<file path="src/rtl/systolic_result_drain_pkg.sv">
// Shared definitions for the systolic result drain.
//   state_t   : CAPTURE collects PE results, DRAIN streams them out.
//   IDX_BITS  : drain index width for the default 4x4 array.
//   idx_width : drain index width for any array side length.
//   row_of / col_of : split a row-major index into row and column.
package systolic_pkg;

  typedef enum logic {
    CAPTURE = 1'b0,
    DRAIN   = 1'b1
  } state_t;

  localparam int DEFAULT_DIMENSION = 4;
  localparam int IDX_BITS = $clog2(DEFAULT_DIMENSION * DEFAULT_DIMENSION);

  function automatic int idx_width(input int dim);
    return $clog2(dim * dim);
  endfunction

  function automatic int row_of(input int idx, input int dim);
    return idx / dim;
  endfunction

  function automatic int col_of(input int idx, input int dim);
    return idx % dim;
  endfunction

endpackage

</file>
<file path="src/rtl/systolic_result_drain_if.sv">
// Result stream from the drain block to the downstream consumer.
//   o_data  : result word
//   o_valid : o_data/o_row/o_col/o_last are valid
//   i_ready : consumer accepts the word this cycle
//   o_row, o_col : position of the word in the result matrix
//   o_last  : word is the bottom-right PE
interface systolic_result_drain_if #(
  parameter int O_BITS  = 18,
  parameter int RC_BITS = 2
);
  logic [O_BITS-1:0]  o_data;
  logic               o_valid;
  logic               i_ready;
  logic [RC_BITS-1:0] o_row;
  logic [RC_BITS-1:0] o_col;
  logic               o_last;

  modport master (
    output o_data, o_valid, o_row, o_col, o_last,
    input  i_ready
  );

  modport slave (
    input  o_data, o_valid, o_row, o_col, o_last,
    output i_ready
  );
endinterface

</file>
<file path="src/rtl/systolic_result_drain_counter.sv">
// Drain index register for the result stream.
//   i_clock, i_reset : clock and synchronous active-high reset
//   i_clear   : force the index back to 0 (drain start / drain end)
//   i_advance : a word was accepted; step to the next index
//   o_index   : current row-major index
//   o_row, o_col : index split into matrix position
//   o_last    : index is the final word of the matrix
module systolic_drain_counter
  import systolic_pkg::*;
#(
  parameter int DIMENSION = 4,
  localparam int IDX_W = idx_width(DIMENSION),
  localparam int RC_W  = $clog2(DIMENSION)
) (
  input  logic             i_clock,
  input  logic             i_reset,
  input  logic             i_clear,
  input  logic             i_advance,
  output logic [IDX_W-1:0] o_index,
  output logic [RC_W-1:0]  o_row,
  output logic [RC_W-1:0]  o_col,
  output logic             o_last
);

  localparam int LAST_IDX = DIMENSION * DIMENSION - 1;

  logic [IDX_W-1:0] index_q;

  always_ff @(posedge i_clock) begin
    if (i_reset || i_clear) begin
      index_q <= '0;
    end else if (i_advance) begin
      index_q <= index_q + 1'b1;
    end
  end

  assign o_index = index_q;
  assign o_row   = RC_W'(row_of(int'(index_q), DIMENSION));
  assign o_col   = RC_W'(col_of(int'(index_q), DIMENSION));
  assign o_last  = (index_q == IDX_W'(LAST_IDX));

endmodule

</file>
<file path="src/rtl/systolic_result_drain.sv">
// Captures each PE result in its finish cycle and, once every PE has
// reported, streams the matrix out in row-major order.
//   i_clock, i_reset : clock and synchronous active-high reset
//   i_c_flat         : PE results, PE(r,c) in slice r*DIMENSION+c
//   i_finish_flat    : one-cycle per-PE finish flags, same mapping
//   drain            : result stream (master side)
//   o_busy           : high while draining
//   o_overrun        : sticky; a finish arrived twice or during drain
module systolic_result_drain
  import systolic_pkg::*;
#(
  parameter int DIMENSION = 4,
  parameter int I_BITS    = 8,
  parameter int O_BITS    = (I_BITS * 2) + $clog2(DIMENSION)
) (
  input  logic                                 i_clock,
  input  logic                                 i_reset,
  input  logic [DIMENSION*DIMENSION*O_BITS-1:0] i_c_flat,
  input  logic [DIMENSION*DIMENSION-1:0]        i_finish_flat,
  systolic_result_drain_if.master              drain,
  output logic                                 o_busy,
  output logic                                 o_overrun
);

  localparam int N     = DIMENSION * DIMENSION;
  localparam int IDX_W = idx_width(DIMENSION);
  localparam int RC_W  = $clog2(DIMENSION);

  state_t            state;
  logic [N-1:0]      mask;
  logic [O_BITS-1:0] bank [N];
  logic              overrun_q;

  logic [N-1:0]      mask_next;
  logic              handshake;
  logic              ctr_clear;
  logic [IDX_W-1:0]  index;
  logic [RC_W-1:0]   row;
  logic [RC_W-1:0]   col;
  logic              last;

  assign mask_next = mask | i_finish_flat;
  assign handshake = (state == DRAIN) && drain.i_ready;
  // Clearing on entry keeps index 0 ready for the first word; clearing on
  // the final handshake stops the increment from wrapping past the end.
  assign ctr_clear = ((state == CAPTURE) && (&mask_next)) || (handshake && last);

  systolic_drain_counter #(
    .DIMENSION (DIMENSION)
  ) u_counter (
    .i_clock   (i_clock),
    .i_reset   (i_reset),
    .i_clear   (ctr_clear),
    .i_advance (handshake),
    .o_index   (index),
    .o_row     (row),
    .o_col     (col),
    .o_last    (last)
  );

  always_ff @(posedge i_clock) begin
    if (i_reset) begin
      state     <= CAPTURE;
      mask      <= '0;
      overrun_q <= 1'b0;
      for (int i = 0; i < N; i++) begin
        bank[i] <= '0;
      end
    end else begin
      case (state)
        CAPTURE: begin
          // First finish wins; a repeat keeps the stored value.
          for (int i = 0; i < N; i++) begin
            if (i_finish_flat[i] && !mask[i]) begin
              bank[i] <= i_c_flat[i*O_BITS +: O_BITS];
            end
          end
          if (|(i_finish_flat & mask)) begin
            overrun_q <= 1'b1;
          end
          mask <= mask_next;
          if (&mask_next) begin
            state <= DRAIN;
          end
        end
        DRAIN: begin
          if (|i_finish_flat) begin
            overrun_q <= 1'b1;
          end
          if (handshake && last) begin
            state <= CAPTURE;
            mask  <= '0;
          end
        end
        default: state <= CAPTURE;
      endcase
    end
  end

  assign o_busy        = (state == DRAIN);
  assign o_overrun     = overrun_q;
  assign drain.o_valid = o_busy;
  assign drain.o_data  = o_busy ? bank[index] : '0;
  assign drain.o_row   = o_busy ? row : '0;
  assign drain.o_col   = o_busy ? col : '0;
  assign drain.o_last  = o_busy && last;

endmodule

</file>
<file path="src/flat_wrapper.sv">
// flat-port wrapper written by rule: the top's interface ports become plain ports
module systolic_result_drain_flat import systolic_pkg::*;
#(
  parameter int DIMENSION = 4,
  parameter int I_BITS    = 8,
  parameter int O_BITS    = (I_BITS * 2) + $clog2(DIMENSION)
)
  (i_clock, i_reset, i_c_flat, i_finish_flat, o_busy, o_overrun, drain_o_data, drain_o_valid, drain_o_row, drain_o_col, drain_o_last, drain_i_ready);
  systolic_result_drain_if #(.O_BITS(O_BITS), .RC_BITS(2)) drain_i ();
  input  logic i_clock;
  input  logic i_reset;
  input  logic [DIMENSION*DIMENSION*O_BITS-1:0] i_c_flat;
  input  logic [DIMENSION*DIMENSION-1:0] i_finish_flat;
  output logic o_busy;
  output logic o_overrun;
  output wire logic [$bits(drain_i.o_data)-1:0] drain_o_data;
  output wire logic [$bits(drain_i.o_valid)-1:0] drain_o_valid;
  output wire logic [$bits(drain_i.o_row)-1:0] drain_o_row;
  output wire logic [$bits(drain_i.o_col)-1:0] drain_o_col;
  output wire logic [$bits(drain_i.o_last)-1:0] drain_o_last;
  input wire logic [$bits(drain_i.i_ready)-1:0] drain_i_ready;
  assign drain_o_data = drain_i.o_data;
  assign drain_o_valid = drain_i.o_valid;
  assign drain_o_row = drain_i.o_row;
  assign drain_o_col = drain_i.o_col;
  assign drain_o_last = drain_i.o_last;
  assign drain_i.i_ready = drain_i_ready;
  systolic_result_drain #(.DIMENSION(DIMENSION), .I_BITS(I_BITS), .O_BITS(O_BITS)) u_core (.i_clock(i_clock), .i_reset(i_reset), .i_c_flat(i_c_flat), .i_finish_flat(i_finish_flat), .drain(drain_i), .o_busy(o_busy), .o_overrun(o_overrun));
endmodule
</file>
<file path="config.mk">
export PLATFORM = asap7
export DESIGN_NAME = systolic_result_drain_flat
export DESIGN_NICKNAME = d
export VERILOG_FILES = /design/src/rtl/systolic_result_drain_pkg.sv /design/src/rtl/systolic_result_drain_if.sv /design/src/rtl/systolic_result_drain_counter.sv /design/src/rtl/systolic_result_drain.sv /design/src/flat_wrapper.sv
export SDC_FILE = /design/constraint.sdc
export NUM_CORES = 1
export LEC_CHECK = 0
export ABC_AREA = 1
export BUFFER_PORTS_ARGS = -buffer_cell BUFx3_ASAP7_75t_R
export CAP_MARGIN = 40
export CORE_MARGIN = 1.5
export CORE_UTILIZATION = 44
export CORNER = BC
export CTS_CLUSTER_DIAMETER = 25
export CTS_CLUSTER_SIZE = 16
export DETAILED_ROUTE_END_ITERATION = 12
export HOLD_SLACK_MARGIN = 12.0
export PLACE_DENSITY = 0.67
export SETUP_SLACK_MARGIN = 15.0
export SLEW_MARGIN = 20
export SYNTH_ARGS = -nofsm -noshare
export SYNTH_HDL_FRONTEND = slang
export SYNTH_SLANG_ARGS = --single-unit
</file>
<file path="constraint.sdc">
# times in ps, capacitances in fF
create_clock -name i_clock -period 390 [get_ports i_clock]
set_clock_uncertainty 15 [all_clocks]
set_input_delay 19.5 -clock i_clock [delete_from_list [all_inputs] [get_ports i_clock]]
set_output_delay 19.5 -clock i_clock [all_outputs]
set_load 1 [all_outputs]
</file>
# Word-level counts from Yosys, hierarchy flattened
# Memories as Yosys holds them, arrays and structs flattened. A register that Yosys moved wholly into a read port is not among the register bits.
# Index checks and enable logic that the tools add are counted.
totals:
  word_cells: 166
  reg_bits: 22
  inputBits: 307
  mem_count: 1
  ramBits: 288
mem_list:
  columns: ["name", "depth", "width", "read_ports", "rd_clocked_by_memory_dff", "wr", "line_no", "source"]
  rows:
  - ["u_core.bank", 16, 18, 1, 1, 16, "systolic_result_drain.sv:31", "logic [O_BITS-1:0] bank [N];"]
classes:
  n_addsub: 1
  n_mux: 95
  bitwise_logic: 19
  eq_ne: 4
  reduce_logical: 42
ops:
  columns: ["cell", "count"]
  rows:
  - ["$mux W18", 17]
  - ["$mux W1", 70]
  - ["$pmux W16 S2", 1]
  - ["$reduce_or A16 Y1", 2]
  - ["$logic_and A1 B1 Y1", 20]
  - ["$and A16 B16 Y16", 1]
  - ["$logic_not A1 Y1", 16]
  - ["$mux W16", 1]
  - ["$or A1 B1 Y1", 16]
  - ["$or A16 B16 Y16", 1]
  - ["$reduce_and A16 Y1", 1]
  - ["$mux W4", 2]
  - ["$ne A2 B2 Y1 const B", 3]
  - ["$add A4 B1 Y4 const B", 1]
  - ["$eq A4 B4 Y1 const B", 1]
  - ["$mux W2", 2]
  - ["$pmux W1 S2", 2]
  - ["$logic_or A1 B1 Y1", 2]
  - ["$reduce_and A2 Y1", 1]
  - ["$not A1 Y1", 1]

# Depth between registers and ports, before layout
# Gate-level depths: netlist (run 1).
logic_depth:
  ltp_word: 7
  ltp_mapped: 9
  depth_no_buf: 7

# By module
# A second synthesis (run 1) with hierarchy kept.
unflattened:
  cells_unflattened: 1716
  hier_area_um2: 222.768
modules_own_cells:
  columns: ["module", "seq_area_each_um2", "instances", "area_each_um2", "cells_each"]
  rows:
  - ["systolic_result_drain", 89.230, 1, 219.502, 1688]
  - ["systolic_drain_counter", 1.166, 1, 3.266, 28]

# Worst setup path before layout (run 1)
# No wires, ideal clock.
synth_timing:
  path_type: "register -> output"
  startpoint: "reg with a tool-made name"
  endpoint: "out drain_o_data[10]"
  t_arrival_ps: 160.6
  path_slack_ps: 194.9
  stages_incl_launch_ff: 8
  path_buffers: 2
  path_cell_list: "DFFHQNx1 -> BUFx3 -> INVx2 -> BUFx2 -> AOI21x1 -> AOI21x1 -> NAND2x1 -> AOI21x1"
synth_lines:
  columns: ["item", "line_no", "source"]
  rows:
  - ["to (decl)", "flat_wrapper.sv:16", "output wire logic [$bits(drain_i.o_data)-1:0] drain_o_data;"]

==> impl_metrics.yaml, run 1 <==
power_and_ir_drop:
  p_int_uw: 2213
  power_uw: 2971
  combPwrFrac: 0.210
  switching_share: 0.2551
  clkPwrFrac: 0.322
  power.switching_uw: 758.0
  p_leak_uw: 0.2074
  power_frac_seq: 0.468
  power.density_nw_per_um2: 9137
  ir_drop_uv: 3365
placement:
  gp_congestion: 0.5759
  io_buffers: 332
  dpl.hpwl_um: 4838
  place_inst: 2096
layout:
  area_delta_synth_final_pct: 47.36
  drive_above_1_share: 0.5098
  nFillCells: 2424
  fin_nets: 3210
  layout.cells.non_filler: 3067
  seq_area_um2: 91.62
  diodes: 0
  final_common_cell: "BUFx2"
  multiInputGateArea_um2: 106.5
  utilization: 0.6570
  mostFrequentLayoutCells: "BUFx2 (941), BUFx3 (348), INVx1 (328), DFFHQNx1 (311), AO22x1 (274)"
yosys:
  syn_area_per_cell_um2: 0.1314
  syn-cell-area_um2: 220.7
  synth_cell_type_count: 25
  yosysWarnings: 1
  seq_area_frac_synth: 0.4149
  async_flop_share: 0
  ys.flop_type: "DFFHQNx1"
  postSynthCellCount: 1680
  synth_fp_nets: 1987
  synth-seq-cells: 314
clock_network:
  htreeDepth: 1
  cts_buffer_depth: 3
  numCtsBuffers: 23
  cts_tree: "built"
  cts.sinks: 314
  clk_pin_slew_ps: 11
  ctsRootBufferMaster: "BUFx8"
  clock_latency_ps: 71
global_routing:
  track_usage: 0.1220
  first_global_vias: 17230
  grt_pass1_wl_um: 9830
  grt-ovfl-total: 0
  grt_max_degree: 94
critical_path:
  cp.arrival_ps: 389
  crit_path_cell_trace: "BUFx8 > OA21x2 > OAI21x1 > AOI21x1 > NAND2x1 > AOI21x1 > BUFx3"
  critPathMaxStageDelay_ps: 62
  path_class: "reg2out"
  cp_slowest_cell: "DFFHQNx3"
  setup.worst_path.end_class: "primary output"
  rr_startpoint: "u_core.drain.o_valid$_SDFF_PP0_"
  crit_path_max_fanout: 93
  required_ps: 356
  cp-start-kind: "register"
  crit_top_cell: "AOI21x1"
route:
  drt-initial-drc-count: 253
  antenna_left: 0
  drc_errors: 0
  post_drt_via_cell_ratio: 6.841
  dr_total_vias: 20980
  wirelength_um: 7341
  routedWlPerCell_um: 2.394
  dr.pass1.iters: 5
sta:
  setup_ws_ps: -33.18
  layout_min_cycle_time_ps: 423.2
  worst_slew_pin_slew_ps: 314.0
  fmax_mhz: 2363
  slew_violations: 0
  rsz0062_at_grt: "false"
  hold_slack_ps: -21.09
  setup-tns-final_ps: -388.7
  final_hold_viol_count: 290
  finalCritPeriodShare: 1.085
  setup_viol: 13
  slew_headroom: 0.01863
flow_run:
  cap_violations: 0
floorplan:
  dieArea_um2: 644.9
  initial_core_util: 0.4458
  dieWidth_um: 25.39
  io_pins: 333
  die_y_um: 25.39
  core_area_um2: 495.0
  rows: 82
outcome:
  violations: "negative hold slack, negative setup slack"
  status: "complete, but fails checks"
worst_hold_path:
  hold_class: "in2reg"
  hold_start: "i_finish_flat[7]"
[critical path, delay by kind of cell (launching register included)]
kind / cells / cell delay, ps
compound gates: 4 / 83
flops: 1 / 62
buf+inv: 2 / 58
simple gates: 1 / 17
[routing by layer]
metal	vias to the layer above	wire (um)	global-route usage
M3	1534	3621	0.2532
M2	11090	2513	0.2722
M7	-	0	0
M5	4	396	0.03627
M4	312	808	0.03135
M6	0	1	0
M1	8044	-	-
[through the flow]
| step | instance area [um2] | setup slack (ps) |
|---|---|---|
| floorplan | 220.7 | 194.9 |
| global placement | 248.3 | 106.5 |
| detailed placement | 249.0 | 109.3 |
| CTS | 287.2 | 31.66 |
| global route | 325.2 | 13.96 |
| finish | 325.2 | -33.18 |
[cell families (layout without fill, tap and decap cells)]
logic type / Yosys count / count (layout) / synth area share
buf+inv: 430 / 1653 / 0.1025
compound gates: 651 / 651 / 0.3583
flops: 314 / 314 / 0.4149
xor+xnor: 3 / 3 / 0.002180
simple gates: 282 / 282 / 0.1220
[power by group through the flow]
stage | sequential, uW | combinational [uW] | clock (uW)
global route | 1390 | 646 | 992
global placement | 1420 | 381 | 0
floorplan | 1420 | 255 | 0
CTS | 1390 | 486 | 956
detailed placement | 1420 | 383 | 0
finish | 1390 | 624 | 957
[repair_timing]
item | in CTS | in global routing
setup buffers | 0 | 6
endpoints found under the setup margin | 0 | 18
hold buffers | 426 | 514
hold endpoints to repair | 314 | 314
gates resized for setup | 0 | 1
[area by class of cell]
class	count	share of cell area
Tap cell	164	0.01471
Sequential cell	314	0.2818
Multi-Input combinational cell	936	0.3274
Timing Repair Buffer	1296	0.3091
Clock inverter	1	0.0003139
Inverter	332	0.04511
Clock buffer	24	0.02157
[state kept, by name, indices dropped and copies added (netlist names), named ones only]
name and flops:
u_core.bank 288, u_core.mask 16, u_core.u_counter.o_index 4, u_core.drain.o_valid 1, u_core.o_overrun 1
[path summary, 6_finish.rpt]
kind | end | slack, ps | cells after the start
worst max-delay path | drain_o_data[6] | -33 | 7
worst min-delay path | u_core.mask[7]$_SDFFE_PP0P_ | -21 | 4
worst max register to register | u_core.bank[5][15]$_SDFFCE_PN0P_ | 106 | 6
worst min register to register | u_core.mask[14]$_SDFFE_PP0P_ | 35 | 2
[synthesized netlist by cell type, types with 7 or more instances]
cell	instances	area [um2]
AND3x1	9	0.7873
AND3x4	10	2.041
AO21x1	22	1.925
AO22x1	274	35.95
AO22x2	30	4.374
AOI21x1	165	19.25
BUFx2	72	5.249
BUFx3	16	1.400
BUFx6f	8	1.166
DFFHQNx1	314	91.56
INVx1	329	14.39
NAND2x1	206	18.02
NOR2x1	34	2.974
NOR2x2	10	1.458
OA21x2	93	9.492
OAI21x1	58	6.765
OAI22x1	7	1.021
Note: power is estimated with default switching activity, not from simulation.
==> run 2: changes to the inputs <==
==> constraint.sdc (replaced) <==
# times in ps, capacitances in fF
create_clock -name i_clock -period 390 [get_ports i_clock]
set_clock_uncertainty 15 [all_clocks]
set_input_delay 39 -clock i_clock [delete_from_list [all_inputs] [get_ports i_clock]]
set_output_delay 39 -clock i_clock [all_outputs]
set_load 1 [all_outputs]
==> run 2 against run 1 <==
Net effect:
- the run still ends with negative hold slack, negative setup slack unresolved
- core utilization rose by 0.34 points
- routed wire length up 2.2%
- final cell count grew 0.39%
- flip-flop and latch count unchanged
- register-to-register slack got worse by 8 ps
- die area is the same
- total power increased by 0.97%
- non-clock buffer count grew 5
- critical path depth rose by 1
- highest routed layer is now M7
==> impl_metrics.yaml, run 2 (synthesized netlist as in run 1, its figures left out) <==
sta:
  setup_ws_ps: -8.720
  slew_headroom: 0.2919
  final_hold_viol_count: 2
  fmax_mhz: 2508
  slew_violations: 0
  worst_slew_pin_slew_ps: 226.6
  setup-tns-final_ps: -43.20
  setup_viol: 12
  finalCritPeriodShare: 1.022
  hold_slack_ps: -0.7389
  layout_min_cycle_time_ps: 398.7
outcome:
  status: "complete, but fails checks"
  violations: "negative hold slack, negative setup slack"
placement:
  gp_congestion: 0.5613
  dpl.hpwl_um: 4887
  io_buffers: 332
  place_inst: 2099
  placed_area_um2: 249.5
clock_network:
  ctsRootBufferMaster: "BUFx8"
  cts_buffer_depth: 3
  clock_latency_ps: 72
  numCtsBuffers: 23
  clk_pin_slew_ps: 12
  cts.sinks: 314
  htreeDepth: 1
  cts_setup_buffers: 0
  cts_tree: "built"
critical_path:
  crit_path_cell_trace: "INVx6 > BUFx6f > NAND2x1 > AOI21x1 > NAND2x1 > NAND2x1 > AOI21x1 > BUFx3"
  crit_path_max_fanout: 57
  reg2reg_to: "u_core.bank[5][8]$_SDFFCE_PN0P_"
  cp.arrival_ps: 345
  reg2reg_setup_slack_ps: 99
  cp-start-kind: "register"
  reg2reg_depth: 6
  rr_startpoint: "u_core.drain.o_valid$_SDFF_PP0_"
  cp_slowest_cell: "DFFHQNx3"
  critPathBufInv: 3
  setup.worst_path.end_class: "primary output"
  critPathTopFamily: "buffers and inverters"
  required_ps: 336
  critPathMaxStageDelay_ps: 54
  crit_top_cell: "NAND2x1"
  path_class: "reg2out"
floorplan:
  rows: 82
  dieWidth_um: 25.39
  core_area_um2: 495.0
  die_y_um: 25.39
  dieArea_um2: 644.9
  initial_core_util: 0.4458
  io_pins: 333
layout:
  diodes: 0
  final_common_cell: "BUFx2"
  nFillCells: 2376
  layout.cells.non_filler: 3079
  fin_nets: 3215
  drive_above_1_share: 0.5118
  mostFrequentLayoutCells: "BUFx2 (952), BUFx3 (343), INVx1 (328), DFFHQNx1 (311), AO22x1 (274)"
  final_area_um2: 326.9
  area_delta_synth_final_pct: 48.12
  regMostFlops: "u_core.bank"
  largest_reg_flops: 288
route:
  m3_length_um: 3723
  dr.pass1.iters: 4
  post_drt_via_cell_ratio: 6.840
  dr_total_vias: 21060
  drc_errors: 0
  wl_m2_um: 2561
  drt-initial-drc-count: 234
  wirelength_um: 7505
  wl_m4_um: 820
  routedWlPerCell_um: 2.437
  antenna_left: 0
power_and_ir_drop:
  power.density_nw_per_um2: 9179
  ir_drop_uv: 4663
  p_leak_uw: 0.2089
flow_run:
  cap_violations: 0
global_routing:
  grt-ovfl-total: 0
  grt_pass1_wl_um: 9965
  track_usage: 0.1240
  grt_max_degree: 82
  first_global_vias: 17370
worst_hold_path:
  whs_path_depth: 5
  hold_start: "i_c_flat[200]"
  hold_end: "u_core.bank[11][2]$_SDFFCE_PP0P_"
  hold_class: "in2reg"
## run 2: area by class of cell
type,instances,area [um2],share of cell area
Sequential cell,314,91.62,0.2803
Inverter,332,14.70,0.04496
Clock buffer,31,7.523,0.02302
Tap cell,164,4.782,0.01463
Timing Repair Buffer,1301,101.7,0.3110
Multi-Input combinational cell,936,106.5,0.3258
Clock inverter,1,0.1021,0.0003122
## run 2: per-layer routing
metal,vias up,GRT usage,part of all wire
M1,8061,-,-
M2,11170,0.2752,0.34
M3,1492,0.2574,0.50
M4,330,0.03255,0.11
M5,6,0.03764,0.052
M6,2,0,0.00027
M7,-,0,0.00080
## run 2: repair_timing
action | in CTS | in global routing
gates resized for setup | 0 | 14
endpoints found under the setup margin | 0 | 13
hold endpoints to repair | 314 | 314
hold buffers | 429 | 515
## run 2: how the worst max path moves through the flow
stage	from	endpoint	depth (start not counted)
2_1_floorplan	register	drain_o_data[10]	7
3_3_place_gp	register	drain_o_data[10]	7
3_5_place_dp	register	drain_o_data[13]	8
4_1_cts	register	drain_o_data[7]	8
5_1_grt	register	drain_o_data[13]	8
6_report	register	drain_o_data[13]	8
## run 2: worst min-delay path: cells and delay by family
kind	cells	cell delay (ps)
buffers and inverters	4	46
AOI/OAI and AO/OA	1	13
## run 2: where the power goes
| part | switching [uW] | internal (uW) | total (uW) | leakage, uW |
|---|---|---|---|---|
| Sequential | 47.2 | 1340 | 1390 | 0.0512 |
| Combinational | 263 | 361 | 625 | 0.150 |
| Clock | 455 | 532 | 986 | 0.00741 |
## run 2: metrics by stage
stage / util / total power (uW) / setup slack (ps)
floorplan: - / 1674 / 175.4
global placement: 0.5022 / 1805 / 106.8
detailed placement: 0.5042 / 1807 / 105.6
CTS: 0.5827 / 2859 / 31.56
global route: 0.6604 / 3061 / -1.524
finish: 0.6604 / 3000 / -8.720
==> run 3: changes to the inputs <==
--- a/config.mk
+++ b/config.mk
@@ -20,4 +20,6 @@
 export SLEW_MARGIN = 20
 export SYNTH_ARGS = -nofsm -noshare
 export SYNTH_HDL_FRONTEND = slang
+export SYNTH_HIERARCHICAL = 1
+export SYNTH_MINIMUM_KEEP_SIZE = 0
 export SYNTH_SLANG_ARGS = --single-unit
--- a/constraint.sdc
+++ b/constraint.sdc
@@ -3,4 +3,4 @@
 set_clock_uncertainty 15 [all_clocks]
 set_input_delay 39 -clock i_clock [delete_from_list [all_inputs] [get_ports i_clock]]
 set_output_delay 39 -clock i_clock [all_outputs]
-set_load 1 [all_outputs]
+set_load 10 [all_outputs]
==> run 3 against run 2 <==
Net effect:
- the flow finishes with violations (negative hold slack)
- global-route usage down 0.22 points
- flip-flop and latch count down 4
- register-to-register slack better by 13 ps
- critical path depth unchanged
- die area up 0.84%
- fmax up 4.3%
- total power down 3.4%
- core utilization down 0.25 points
- worst hold slack worse by 0.66 ps
- first-iteration DRC count up 38%
- critical path type unchanged
==> impl_metrics.yaml, run 3 <==
layout:
  fin_nets: 3251
  regMostFlops: "u_core/bank"
  utilization: 0.6578
  final_common_cell: "BUFx2"
  mostFrequentLayoutCells: "BUFx2 (952), BUFx3 (340), INVx1 (321), DFFHQNx1 (309), NAND2x1 (244)"
  diodes: 0
  largest_reg_flops: 288
  layout.cells.non_filler: 3108
  drive_above_1_share: 0.5129
  area_delta_synth_final_pct: 46.87
  nFillCells: 2386
global_routing:
  grt-ovfl-total: 0
  grt_pass1_wl_um: 9859
  grt_max_degree: 74
  first_global_vias: 17350
  track_usage: 0.1218
yosys:
  syn_area_per_cell_um2: 0.1298
  ys.flop_type: "DFFHQNx1"
  ys_top_cells_by_area: "DFFHQNx1 (41%), AO22x1 (14%), NAND2x1 (9.6%), AOI21x1 (9.5%), INVx1 (6.3%)"
  synth_comb_area_leader: "compound AO/OA/AOI/OAI gates"
  synthSimpleGateAreaFrac: 0.1411
  synth-xor-area-share: 0
  postSynthCellCount: 1716
  async_flop_share: 0
  synth_fp_nets: 2023
  synth_most_common_cell: "INVx1"
  synth_cell_type_count: 33
  seq_area_frac_synth: 0.4058
  yosysWarnings: 34
  synth-compound-area-share: 0.3449
  synth-seq-cells: 310
  synth_fa_ha_area_frac: 0
  yosysTopAreaCellShare: 0.4058
  synth_common_cells: "INVx1 (322), DFFHQNx1 (310), NAND2x1 (244)"
  yosysTopAreaCell: "DFFHQNx1"
  syn-cell-area_um2: 222.8
route:
  drt-initial-drc-count: 322
  antenna_left: 0
  dr.pass1.iters: 4
  dr_total_vias: 21000
  wirelength_um: 7345
  routedWlPerCell_um: 2.363
  post_drt_via_cell_ratio: 6.758
  drc_errors: 0
clock_network:
  htreeDepth: 1
  cts_buffer_depth: 3
  clk_pin_slew_ps: 12
  cts.sinks: 310
  clock_latency_ps: 71
  ctsRootBufferMaster: "BUFx8"
  numCtsBuffers: 23
  cts_tree: "built"
floorplan:
  dieWidth_um: 25.50
  die_y_um: 25.50
  dieArea_um2: 650.3
  initial_core_util: 0.4479
  io_pins: 333
  rows: 82
  core_area_um2: 497.4
critical_path:
  setup.worst_path.end_class: "primary output"
  required_ps: 336
  reg2reg_setup_slack_ps: 111
  path_class: "reg2out"
  cp-start-kind: "register"
  reg2reg_to: "u_core/bank[13][15]$_SDFFCE_PP0P_"
  critPathMaxStageDelay_ps: 48
  rr_startpoint: "u_core/drain.o_valid$_SDFF_PP0_"
  cp_slowest_cell: "DFFHQNx1"
  reg2reg_depth: 5
  cp.arrival_ps: 328
  crit_path_cell_trace: "INVx3 > INVx5 > OA21x2 > AOI21x1 > NAND2x1 > NAND2x1 > AOI21x1 > BUFx3"
  crit_path_max_fanout: 53
power_and_ir_drop:
  ir_drop_uv: 5265
  power.switching_uw: 731.0
  p_leak_uw: 0.2072
  combPwrFrac: 0.206
  p_int_uw: 2167
  clkPwrFrac: 0.330
  power.density_nw_per_um2: 8857
  power_frac_seq: 0.464
  switching_share: 0.2523
sta:
  slew_violations: 0
  worst_slew_pin_slew_ps: 195.8
  setup_viol: 0
  final_hold_viol_count: 3
  layout_min_cycle_time_ps: 382.3
  finalCritPeriodShare: 0.9803
  fmax_mhz: 2616
  setup_ws_ps: 7.672
  slew_headroom: 0.3880
  hold_slack_ps: -1.395
outcome:
  status: "complete, but fails checks"
  violations: "negative hold slack"
placement:
  dpl.hpwl_um: 4887
  gp_congestion: 0.5794
  dp_slack_ps: 96.99
  io_buffers: 332
  place_inst: 2129
worst_hold_path:
  hold_start: "i_c_flat[32]"
  hold_class: "in2reg"
  hold_end: "u_core/bank[1][14]$_SDFFCE_PN0P_"
  whs_path_depth: 5
flow_run:
  cap_violations: 0
## run 3: changes by cell type after synthesis, sizes merged, moves of 7 or more
cell / delta
OAI21: -19
NAND2: +39
AO21: +25
NOR2: -13
AND3: +7
AO22: -25
OA21: -9
AOI21: +16
AND2: +17
## run 3: stage by stage
step / cell area (um2) / setup TNS [ps] / total power [uW]
6_report: 327.2 / 0 / 2898
5_1_grt: 327.2 / -3.277 / 2956
2_1_floorplan: 222.8 / 0 / 1611
3_5_place_dp: 250.0 / 0 / 1743
4_1_cts: 288.6 / 0 / 2768
3_3_place_gp: 249.2 / 0 / 1740
## run 3: final cells by class
| type | count | area (um2) | area share |
|---|---|---|---|
| Clock inverter | 1 | 0.1458 | 0.0004456 |
| Sequential cell | 310 | 90.41 | 0.2763 |
| Tap cell | 164 | 4.782 | 0.01462 |
| Clock buffer | 24 | 7.013 | 0.02143 |
| Timing Repair Buffer | 1307 | 101.9 | 0.3113 |
| Multi-Input combinational cell | 971 | 108.3 | 0.3309 |
| Inverter | 331 | 14.70 | 0.04492 |
## run 3: power groups by stage
stage,clock network [uW],logic (uW),registers [uW]
global route,991,620,1350
floorplan,0,240,1370
detailed placement,0,367,1380
finish,957,597,1340
global placement,0,363,1380
CTS,955,468,1340
## run 3: cell families (layout without fill, tap and decap cells)
family	after synthesis	after routing
and+or+nand+nor	332	332
AOI/OAI and AO/OA	639	639
buffers and inverters	435	1663
DFF	310	310
## run 3: worst max-delay path: cells and delay by family, from the launching register on
kind	cells	cell delay (ps)
buf+inv	3	58
simple gates	2	25
flops	1	48
compound gates	3	68
## run 3: what timing repair did
item,in CTS,in global routing
hold endpoints to repair,310,310
resized for setup,0,9
hold buffers,432,519
setup buffers,0,2
endpoints found under the setup margin,0,15
## run 3: how the worst max path moves through the flow
stage	startpoint	endpoint	slack (ps)	depth (start not counted)
6_report	u_core/u_counter/o_index[0]$_SDFFE_PP0P_	drain_o_data[3]	8	8
5_1_grt	u_core/u_counter/o_index[0]$_SDFFE_PP0P_	drain_o_data[3]	-2	8
4_1_cts	u_core/u_counter/o_index[0]$_SDFFE_PP0P_	drain_o_data[7]	22	9
3_5_place_dp	u_core/u_counter/o_index[0]$_SDFFE_PP0P_	drain_o_data[7]	97	9
3_3_place_gp	u_core/u_counter/o_index[0]$_SDFFE_PP0P_	drain_o_data[9]	96	9
2_1_floorplan	u_core/u_counter/o_index[0]$_SDFFE_PP0P_	drain_o_data[17]	135	11
## run 3: routing by layer
| layer | vias up | global-route usage | wire (um) |
|---|---|---|---|
| M4 | 271 | 0.02607 | 768 |
| M1 | 8128 | - | - |
| M3 | 1431 | 0.2493 | 3579 |
| M7 | - | 0 | 0 |
| M5 | 2 | 0.03763 | 371 |
| M2 | 11170 | 0.2796 | 2625 |
| M6 | 0 | 0 | 0 |
